`config.mk`:
```
export PLATFORM = asap7
export DESIGN_NAME = weight_accum_array_flat
export DESIGN_NICKNAME = d
export VERILOG_FILES = /design/src/rtl/weight_accum_pkg.sv /design/src/rtl/weight_accum_array_if.sv /design/src/rtl/weight_accum_array_accum_lane.sv /design/src/rtl/weight_accum_array.sv /design/src/flat_wrapper.sv
export SDC_FILE = /design/constraint.sdc
export NUM_CORES = 2
export LEC_CHECK = 0
export ABC_CLOCK_PERIOD_IN_PS = 570
export BUFFER_PORTS_ARGS = -buffer_cell BUFx2_ASAP7_75t_R
export CAP_MARGIN = 20
export CORE_ASPECT_RATIO = 1.1
export CORE_MARGIN = 2
export CORE_UTILIZATION = 56
export CORNER = TC
export DETAILED_ROUTE_END_ITERATION = 12
export PLACE_DENSITY = 0.91
export SYNTH_ARGS = -nofsm -noshare
export SYNTH_HDL_FRONTEND = slang
export SYNTH_HIERARCHICAL = 1
export SYNTH_MINIMUM_KEEP_SIZE = 0
export SYNTH_SLANG_ARGS = --single-unit
```
`constraint.sdc`:
```
# times in ps, capacitances in fF
create_clock -name clk -period 570 [get_ports clk]
set_input_delay 142.5 -clock clk [delete_from_list [all_inputs] [get_ports clk]]
set_output_delay 142.5 -clock clk [all_outputs]
set_load 10 [all_outputs]
```
`src/rtl/weight_accum_pkg.sv`:
```
// Shared defaults and helpers for the multi-lane weight accumulator.
// Saturation bounds are only consumed when ACCUM_SAT_EN is defined.
package weight_accum_pkg;

  localparam int DEF_LANES  = 16;
  localparam int DEF_IN_W   = 8;
  localparam int DEF_ACC_W  = 24;
  localparam int DEF_CNT_W  = 8;
  localparam int DEF_SIGNED = 1;

  // Bounds are returned 64 bits wide; callers truncate to their accumulator width.
  function automatic logic [63:0] sat_max(int acc_w, int is_signed);
    if (is_signed != 0) return (64'd1 << (acc_w - 1)) - 64'd1;
    if (acc_w >= 64) return {64{1'b1}};
    return (64'd1 << acc_w) - 64'd1;
  endfunction

  function automatic logic [63:0] sat_min(int acc_w, int is_signed);
    if (is_signed != 0) return {64{1'b1}} << (acc_w - 1);
    return 64'd0;
  endfunction

  function automatic int lane_lsb(int lane, int width);
    return lane * width;
  endfunction

endpackage

```
`src/rtl/weight_accum_array_if.sv`:
```
// Input-beat and result handshake bundle for weight_accum_array.
// out_ovf exists only when ACCUM_SAT_EN is defined.
interface weight_accum_array_if
  import weight_accum_pkg::*;
#(
  parameter int LANES = DEF_LANES,
  parameter int IN_W  = DEF_IN_W,
  parameter int ACC_W = DEF_ACC_W,
  parameter int CNT_W = DEF_CNT_W
);
  logic                   clear;
  logic [CNT_W-1:0]       cfg_len;
  logic [LANES-1:0]       lane_mask;
  logic                   in_valid;
  logic                   in_ready;
  logic [LANES*IN_W-1:0]  in_val;
  logic                   out_valid;
  logic                   out_ready;
  logic [LANES*ACC_W-1:0] out_sum;
  logic [CNT_W-1:0]       out_last_len;
`ifdef ACCUM_SAT_EN
  logic [LANES-1:0]       out_ovf;
`endif

  modport master (
    output clear, cfg_len, lane_mask, in_valid, in_val, out_ready,
    input  in_ready, out_valid, out_sum, out_last_len
`ifdef ACCUM_SAT_EN
    , input out_ovf
`endif
  );

  modport slave (
    input  clear, cfg_len, lane_mask, in_valid, in_val, out_ready,
    output in_ready, out_valid, out_sum, out_last_len
`ifdef ACCUM_SAT_EN
    , output out_ovf
`endif
  );
endinterface

```
`src/rtl/weight_accum_array_accum_lane.sv`:
```
// One accumulation lane: extend, add, optional saturate (ACCUM_SAT_EN), mask and clear.
// sum_next is the value including the current beat, so the top can capture a finished block.
module accum_lane
  import weight_accum_pkg::*;
#(
  parameter int IN_W   = DEF_IN_W,
  parameter int ACC_W  = DEF_ACC_W,
  parameter int SIGNED = DEF_SIGNED
) (
  input  logic             clk,
  input  logic             rst,
  input  logic             clear,
  input  logic             accept,
  input  logic             last,
  input  logic             en,
  input  logic [IN_W-1:0]  din,
`ifdef ACCUM_SAT_EN
  output logic             ovf_next,
`endif
  output logic [ACC_W-1:0] sum_next
);

  logic [ACC_W-1:0] acc;
  logic [ACC_W-1:0] ext;
  logic [ACC_W-1:0] added;

  assign ext = (SIGNED != 0) ? ACC_W'($signed(din)) : ACC_W'(din);

`ifdef ACCUM_SAT_EN
  localparam logic [ACC_W-1:0] MAX_V = ACC_W'(sat_max(ACC_W, SIGNED));
  localparam logic [ACC_W-1:0] MIN_V = ACC_W'(sat_min(ACC_W, SIGNED));

  logic [ACC_W:0] wide;
  logic           ovf_add;
  logic           ovf_q;

  // One guard bit exposes overflow; in signed mode its sign says which rail to clamp to.
  always_comb begin
    wide = {(SIGNED != 0) ? acc[ACC_W-1] : 1'b0, acc}
         + {(SIGNED != 0) ? ext[ACC_W-1] : 1'b0, ext};
    if (SIGNED != 0) begin
      ovf_add = wide[ACC_W] ^ wide[ACC_W-1];
      added   = ovf_add ? (wide[ACC_W] ? MIN_V : MAX_V) : wide[ACC_W-1:0];
    end else begin
      ovf_add = wide[ACC_W];
      added   = ovf_add ? MAX_V : wide[ACC_W-1:0];
    end
  end

  assign ovf_next = ovf_q | (en & ovf_add);

  always_ff @(posedge clk) begin
    if (rst || clear) ovf_q <= 1'b0;
    else if (accept)  ovf_q <= last ? 1'b0 : ovf_next;
  end
`else
  assign added = acc + ext;
`endif

  assign sum_next = en ? added : acc;

  always_ff @(posedge clk) begin
    if (rst || clear) acc <= '0;
    else if (accept)  acc <= last ? '0 : sum_next;
  end

endmodule

```
`src/rtl/weight_accum_array.sv`:
```
// Double-buffered multi-lane weight accumulator: block counting, length latch and result buffer.
// Optional saturating arithmetic and out_ovf under ACCUM_SAT_EN.
module weight_accum_array
  import weight_accum_pkg::*;
#(
  parameter int LANES  = DEF_LANES,
  parameter int IN_W   = DEF_IN_W,
  parameter int ACC_W  = DEF_ACC_W,
  parameter int CNT_W  = DEF_CNT_W,
  parameter int SIGNED = DEF_SIGNED
) (
  input logic                 clk,
  input logic                 rst,
  weight_accum_array_if.slave bus
);

  logic [CNT_W-1:0]       count;
  logic [CNT_W-1:0]       len_q;
  logic [CNT_W-1:0]       eff_len;
  logic [CNT_W-1:0]       last_len_q;
  logic                   last;
  logic                   accept;
  logic                   out_valid_q;
  logic [LANES*ACC_W-1:0] sum_next;
  logic [LANES*ACC_W-1:0] out_sum_q;
`ifdef ACCUM_SAT_EN
  logic [LANES-1:0]       ovf_next;
  logic [LANES-1:0]       out_ovf_q;
`endif

  // The first beat of a block uses cfg_len directly since the latch is only loaded on that beat.
  always_comb begin
    eff_len = len_q;
    if (count == '0) eff_len = (bus.cfg_len == '0) ? CNT_W'(1) : bus.cfg_len;
  end

  assign last         = (count == eff_len - CNT_W'(1));
  assign bus.in_ready = !rst && !(out_valid_q && !bus.out_ready && last);
  assign accept       = bus.in_valid && bus.in_ready && !bus.clear;

  for (genvar i = 0; i < LANES; i++) begin : g_lane
    accum_lane #(
      .IN_W   (IN_W),
      .ACC_W  (ACC_W),
      .SIGNED (SIGNED)
    ) u_lane (
      .clk      (clk),
      .rst      (rst),
      .clear    (bus.clear),
      .accept   (accept),
      .last     (last),
      .en       (bus.lane_mask[i]),
      .din      (bus.in_val[lane_lsb(i, IN_W) +: IN_W]),
`ifdef ACCUM_SAT_EN
      .ovf_next (ovf_next[i]),
`endif
      .sum_next (sum_next[lane_lsb(i, ACC_W) +: ACC_W])
    );
  end

  // A completing block wins over a drain in the same cycle so the buffer reloads without a gap.
  always_ff @(posedge clk) begin
    if (rst) begin
      count       <= '0;
      len_q       <= CNT_W'(1);
      out_valid_q <= 1'b0;
      out_sum_q   <= '0;
      last_len_q  <= '0;
`ifdef ACCUM_SAT_EN
      out_ovf_q   <= '0;
`endif
    end else begin
      if (bus.clear) begin
        count <= '0;
      end else if (accept) begin
        count <= last ? '0 : count + CNT_W'(1);
        if (count == '0) len_q <= eff_len;
      end
      if (accept && last) begin
        out_valid_q <= 1'b1;
        out_sum_q   <= sum_next;
        last_len_q  <= eff_len;
`ifdef ACCUM_SAT_EN
        out_ovf_q   <= ovf_next;
`endif
      end else if (out_valid_q && bus.out_ready) begin
        out_valid_q <= 1'b0;
      end
    end
  end

  assign bus.out_valid    = out_valid_q;
  assign bus.out_sum      = out_sum_q;
  assign bus.out_last_len = last_len_q;
`ifdef ACCUM_SAT_EN
  assign bus.out_ovf      = out_ovf_q;
`endif

endmodule

```
`src/flat_wrapper.sv`:
```
// flat-port wrapper written by rule: the top's interface ports become plain ports
module weight_accum_array_flat import weight_accum_pkg::*;
#(
  parameter int LANES  = DEF_LANES,
  parameter int IN_W   = DEF_IN_W,
  parameter int ACC_W  = DEF_ACC_W,
  parameter int CNT_W  = DEF_CNT_W,
  parameter int SIGNED = DEF_SIGNED
)
  (clk, rst, bus_clear, bus_cfg_len, bus_lane_mask, bus_in_valid, bus_in_val, bus_out_ready, bus_in_ready, bus_out_valid, bus_out_sum, bus_out_last_len);
  weight_accum_array_if #(.LANES(LANES), .IN_W(IN_W), .ACC_W(ACC_W), .CNT_W(CNT_W)) bus_i ();
  input logic clk;
  input logic rst;
  input wire logic [$bits(bus_i.clear)-1:0] bus_clear;
  input wire logic [$bits(bus_i.cfg_len)-1:0] bus_cfg_len;
  input wire logic [$bits(bus_i.lane_mask)-1:0] bus_lane_mask;
  input wire logic [$bits(bus_i.in_valid)-1:0] bus_in_valid;
  input wire logic [$bits(bus_i.in_val)-1:0] bus_in_val;
  input wire logic [$bits(bus_i.out_ready)-1:0] bus_out_ready;
  output wire logic [$bits(bus_i.in_ready)-1:0] bus_in_ready;
  output wire logic [$bits(bus_i.out_valid)-1:0] bus_out_valid;
  output wire logic [$bits(bus_i.out_sum)-1:0] bus_out_sum;
  output wire logic [$bits(bus_i.out_last_len)-1:0] bus_out_last_len;
  assign bus_i.clear = bus_clear;
  assign bus_i.cfg_len = bus_cfg_len;
  assign bus_i.lane_mask = bus_lane_mask;
  assign bus_i.in_valid = bus_in_valid;
  assign bus_i.in_val = bus_in_val;
  assign bus_i.out_ready = bus_out_ready;
  assign bus_in_ready = bus_i.in_ready;
  assign bus_out_valid = bus_i.out_valid;
  assign bus_out_sum = bus_i.out_sum;
  assign bus_out_last_len = bus_i.out_last_len;
  weight_accum_array #(.LANES(LANES), .IN_W(IN_W), .ACC_W(ACC_W), .CNT_W(CNT_W), .SIGNED(SIGNED)) u_core (.clk(clk), .rst(rst), .bus(bus_i));
endmodule
```
Word level (Yosys, flattened, before mapping)
Index checks and enable logic that the tools add are counted.
{"block": "word_totals", "register_bits": 793, "input_bits": 157, "out_inout_bits": 394, "elab_cells": 95}
{"block": "classes", "n_addsub": 18, "n_eq_ne": 1, "mux": 37, "bitwise_logic": 1, "reduce_logical": 17}
{"cell": "24-bit two-way mux", "count": 32}
{"cell": "24-bit adder", "count": 16}
{"cell": "8-bit two-way mux", "count": 3}
{"cell": "8-bit zero test", "count": 2}
{"cell": "8-bit by 1-bit adder with 8-bit output, second input constant", "count": 1}
{"cell": "8-bit equality test", "count": 1}
{"cell": "8-bit by 1-bit subtractor with 8-bit output, second input constant", "count": 1}
{"cell": "1-bit logical AND", "count": 7}
{"cell": "1-bit zero test", "count": 4}
{"cell": "3-bit AND reduction", "count": 1}
{"cell": "1-bit two-way mux", "count": 2}
{"cell": "2-bit nonzero test", "count": 1}
{"cell": "2-bit OR reduction", "count": 1}
{"cell": "1-bit logical OR", "count": 1}
{"cell": "1-bit NOT", "count": 1}

Logic depth before layout (Yosys ltp)
{"block": "logic_depth", "ltp_word": 12, "depth_mapped": 15, "ltp_nobuf": 12}

Cells and area by module
Netlist, hierarchy kept.
{"mod": "accum_lane", "instances": 16, "cells_each": 367, "area_each_um2": 42.063, "seq_area_each_um2": 6.998}
{"mod": "weight_accum_array", "instances": 1, "cells_each": 1906, "area_each_um2": 248.108, "seq_area_each_um2": 119.264}

Worst setup path before layout
OpenSTA, ideal clock, no wires.
{"block": "synth_timing", "kind": "in2reg", "start": "in bus_cfg_len[1]", "end": "reg u_core.g_lane[0].u_lane.acc[7]", "setup_ps": 5.4, "arrival_time_ps": 584.9, "required_ps": 564.6, "path_slack_ps": -20.3, "cell_stages": 14, "n_path_buf": 3, "path_cell_list": "OR4x1 > OA21x2 > AO32x1 > BUFx2 > AOI221x1 > NOR3x1 > OR4x1 > INVx1 > BUFx2 > INVx1 > AND2x2 > BUFx2 > AO22x1 > AND2x2"}
{"block": "synth_between", "elab_chain_len": 10, "word_cells_on_any_way": 11, "classes_between": "add/sub (1); eq/ne (1); mux (3); reduce/logical (6)"}
{"item": "from (decl)", "line": "flat_wrapper.sv:15", "source": "input wire logic [$bits(bus_i.cfg_len)-1:0] bus_cfg_len;"}
{"item": "8-bit zero test", "line": "weight_accum_array.sv:34", "source": "if (count == '0) eff_len = (bus.cfg_len == '0) ? CNT_W'(1) : bus.cfg_len;"}
{"item": "8-bit two-way mux * (2 in a row)", "line": "weight_accum_array.sv:34"}
{"item": "8-bit by 1-bit subtractor with 8-bit output *", "line": "weight_accum_array.sv:37", "source": "assign last = (count == eff_len - CNT_W'(1));"}
{"item": "8-bit equality test *", "line": "weight_accum_array.sv:37"}
{"item": "net u_core.last", "line": "weight_accum_array.sv:21", "source": "logic last;"}
{"item": "1-bit logical AND", "line": "weight_accum_array.sv:38", "source": "assign bus.in_ready = !rst && !(out_valid_q && !bus.out_ready && last);"}
{"item": "1-bit zero test", "line": "weight_accum_array.sv:38"}
{"item": "1-bit logical AND", "line": "weight_accum_array.sv:38"}
{"item": "1-bit logical AND (2 in a row)", "line": "weight_accum_array.sv:39", "source": "assign accept = bus.in_valid && bus.in_ready && !bus.clear;"}
{"item": "to (signal assigned)", "line": "weight_accum_array_accum_lane.sv:64", "source": "else if (accept) acc <= last ? '0 : sum_next;"}
{"item": "to (decl)", "line": "weight_accum_array_accum_lane.sv:23", "source": "logic [ACC_W-1:0] acc;"}
The timed path passes the listed nets; every way through them passes the cells marked *.
A chain may end at the register's enable or synchronous reset.

Worst setup path in the final report
{"block": "layout_timing", "start": "reg u_core.count[1]", "end": "out bus_in_ready"}
{"block": "layout_between", "elab_chain_len": 7}
{"item": "from (decl)", "line": "weight_accum_array.sv:17", "source": "logic [CNT_W-1:0] count;"}
{"item": "from (signal assigned)", "line": "weight_accum_array.sv:76", "source": "count <= last ? '0 : count + CNT_W'(1);"}
{"item": "8-bit zero test", "line": "weight_accum_array.sv:34"}
{"item": "8-bit two-way mux", "line": "weight_accum_array.sv:34"}
{"item": "8-bit by 1-bit subtractor with 8-bit output", "line": "weight_accum_array.sv:37"}
{"item": "8-bit equality test *", "line": "weight_accum_array.sv:37"}
{"item": "1-bit logical AND *", "line": "weight_accum_array.sv:38"}
{"item": "1-bit zero test *", "line": "weight_accum_array.sv:38"}
{"item": "1-bit logical AND *", "line": "weight_accum_array.sv:38"}
{"item": "to (decl)", "line": "flat_wrapper.sv:20", "source": "output wire logic [$bits(bus_i.in_ready)-1:0] bus_in_ready;"}
Every way passes the cells marked *; elsewhere a longest branch is shown, timed or not.

==> flow_metrics.py <==
metrics = {
    "routing": {
        "vias": 70092,
        "drtIter0Drc": 1969,
        "ant_nets": 0,
        "wl_per_cell_um": 2.56,
        "route.detailed.drc": 0,
        "first_pass_iters": 5,
        "vias_per_cell": 8.29,
        "routed_wl_mm": 21.7,
    },
    "placement": {
        "io_buffers": 550,
        "hpwl_mm": 16.3,
        "gp_congestion": 0.618,
        "placed_cell_area_um2": 947,
        "dp_worst_setup_slack_ps": -58.6,
    },
    "synth": {
        "synth_top_area_share_pct": 25.1,
        "yosysWarnings": 49,
        "synthFlopType": "DFFHQNx1",
        "postSynthNetCount": 7951,
        "synth.distinct_cells": 48,
        "yosysSeqAreaShare_pct": 25.1,
        "synth_area_um2": 921,
        "synthArstFlopShare_pct": 0,
        "synth.top_cells.by_area": "DFFHQNx1 (25%), XNOR2x2 (9.5%), AND2x2 (6.5%)",
        "synth-seq-cells": 793,
        "syn_area_per_cell_um2": 0.118,
        "synth_cells": 7778,
        "synth_area_leader_cell": "DFFHQNx1",
    },
    "critical_path": {
        "arrival_ps": 480,
        "rrSetupSlack_ps": 12,
        "cp-start-kind": "register",
        "cp-end-kind": "output port",
        "path_cells": "AND4x2, BUFx6f, NAND2x1, AO32x2, AND4x1, AO211x2, OR5x2, AND2x4, BUFx12f",
        "cp_slowest_cell": "OR5x2",
        "crit_buf_inv": 2,
        "crit_required_ps": 428,
        "critical_path_class": "register to output port",
        "worstPathMaxFanout": 8,
        "cp_top_family": "simple AND/OR/NAND/NOR gates",
        "critical-path-max-stage-delay_ps": 60,
    },
    "cells_and_area": {
        "fillers": 7169,
        "final_cell_area_um2": 972,
        "area_delta_synth_final_pct": 5.50,
        "drive_gt1_share_pct": 40.9,
        "utilization_pct": 59.8,
        "antenna_cells": 0,
        "nets": 8198,
    },
    "run_status": {
        "violations": "negative setup slack",
        "outcome": "finished with violations",
    },
    "power_and_ir_drop": {
        "p_int_mw": 2.73,
        "p_sw_mw": 1.02,
        "finalPower_mw": 3.75,
        "clockPowerShare_pct": 35.9,
        "p_seq_share_pct": 45.0,
        "powerDensity_nw_per_um2": 3860,
        "leakage_nw": 965,
        "sw_frac_of_total_pct": 27.2,
        "max-vdd-ir-drop_v": 0.00238,
        "combPwrFrac_pct": 19.1,
    },
    "sta": {
        "maxSlewViolCount": 0,
        "fin_tns_setup_ps": -52.4,
        "rsz0062_at_grt": "yes",
        "min_period_ps": 622,
        "hold_viol": 0,
        "relSlewSlack_pct": 14.8,
        "max_freq_mhz": 1610,
        "finalSetupViolCount": 1,
        "final.setup_skew_ps": 13.4,
        "worst_pin_slew_ps": 273,
        "finalWorstSetupSlack_ps": -52.4,
        "post-route-period-util_pct": 109,
    },
    "grt": {
        "grt_usage_pct": 12.4,
        "grt_pass1_vias": 62821,
        "grt_overflow": 0,
        "grtUsagem4_pct": 3.73,
        "m3_usage_pct": 26.1,
        "grt.busiest_layer": "M2",
        "grt_pass1_wl_mm": 33.0,
        "grt_use_m2_pct": 28.1,
        "grt_max_degree": 172,
    },
    "clock_tree": {
        "cts_hold_buf": 0,
        "htree_levels": 2,
        "cts.sinks": 793,
        "cts_made_buffers": 46,
        "insertion_delay_ps": 109,
        "clockRootBuffer": "BUFx8",
        "cts_tree": "done",
        "path_clk_slew_ps": 18,
        "clock_path_buffers": 3,
    },
    "floorplan": {
        "core-area_um2": 1630,
        "pin_count": 551,
        "die_height_um": 46.5,
        "initial_core_util_pct": 56.6,
        "fp.dieW_um": 42.7,
        "rows": 156,
        "die_area_um2": 1990,
    },
    "flow_run": {
        "cap_violations": 0,
    },
    "worst_hold_path": {
        "hold_path.class": "primary input to register",
    },
}
final timing paths:
check | cells after the start | to | start
max | 9 | bus_in_ready | u_core/count[1]
min | 3 | u_core/bus.out_valid | bus_out_ready
max reg2reg | 15 | u_core/g_lane[7].u_lane/acc[12] | u_core/count[1]
min reg2reg | 3 | u_core/bus.out_last_len[0] | u_core/bus.out_last_len[0]
through the flow:
stage / hold WS (ps) / instances
after detailed placement: 71.2 / 8350
after CTS: 53.9 / 8444
after floorplan: 69.5 / 7778
after global routing: 58.8 / 8451
final: 69.5 / 8451
after global placement: 69.8 / 8350
worst min-delay path, stage by stage:
cell and delay [ps]:
BUFx2 13, OR2x2 23, AOI21x1 12
per-layer routing:
layer / routed length, um / part of all wire [%] / vias up
M7: 0 / 0 / -
M6: 11 / 0.051 / 0
M5: 619 / 2.9 / 16
M4: 2900 / 13 / 516
M3: 10700 / 50 / 5341
M2: 7400 / 34 / 37643
M1: - / - / 26576
layout by cell type, fill, tap and decap left out, types with 154 or more instances in the layout:
| cell | n |
|---|---|
| AND2x2 | 678 |
| AND4x1 | 154 |
| OA211x2 | 449 |
| AO22x1 | 209 |
| BUFx2 | 553 |
| AO21x1 | 280 |
| XNOR2x2 | 545 |
| OR3x1 | 211 |
| AND3x1 | 267 |
| NOR2x1 | 231 |
| BUFx3 | 193 |
| INVx1 | 1068 |
| NAND2x1 | 673 |
| OA21x2 | 295 |
| DFFHQNx1 | 793 |
cell families (layout without fill, tap and decap cells):
logic type | Yosys count | after routing | synth area share (%)
AOI/OAI and AO/OA | 1826 | 1826 | 23.6
xor gates and xnor gates | 657 | 657 | 11.6
adders and majority gates | 80 | 80 | 1.27
buffers and inverters | 1725 | 2007 | 11.0
DFF | 793 | 793 | 25.1
and+or+nand+nor | 2697 | 2697 | 27.5
timing repair:
item,in CTS,in global routing
gates resized for setup,10,8
setup endpoints to repair,1,119
hold endpoints to repair,0,0
setup buffers,10,4
pin swaps,10,6
cloned,1,0
power by group through the flow:
| stage | sequential [mW] | combinational, mW | clock [mW] |
|---|---|---|---|
| finish | 1.69 | 0.716 | 1.35 |
| global route | 1.68 | 0.741 | 1.40 |
| CTS | 1.69 | 0.706 | 1.35 |
| detailed placement | 1.75 | 0.701 | 0 |
| floorplan | 1.73 | 0.620 | 0 |
| global placement | 1.75 | 0.690 | 0 |
cell type report:
cell class	instances	area (um2)	share of cell area, %
Multi-Input combinational cell	5260	589	60.7
Sequential cell	793	231	23.8
Clock buffer	67	18.8	1.94
Inverter	1103	49.3	5.07
Timing Repair Buffer	821	69.4	7.14
Tap cell	391	11.4	1.17
Clock inverter	16	2.22	0.228
sequential cells by signal, summed over array words and instances (netlist names):
| name | cells |
|---|---|
| u_core/bus.out_sum | 384 |
| u_core/g_lane.u_lane/acc | 384 |
| u_core/bus.out_last_len | 8 |
| u_core/count | 8 |
| u_core/len_q | 8 |
| u_core/bus.out_valid | 1 |
cell usage after synthesis (all sizes together), types with 32 or more instances:
cell type and count:
INV 1103, DFFHQN 793, AND2 728, NAND2 673
XNOR2 641, BUF 622, OA211 449, OA21 295
AO21 280, AND3 270, NOR2 231, AO22 225
OR3 211, AND4 156, AOI21 152, OR4 120
AO32 114, OR2 88, OAI21 86, AND5 69
OR5 66, MAJ 64, NOR3 51, AO221 49
OA31 48, AOI22 35, NAND3 34, OA22 32
(Power assumes the default switching activity.)
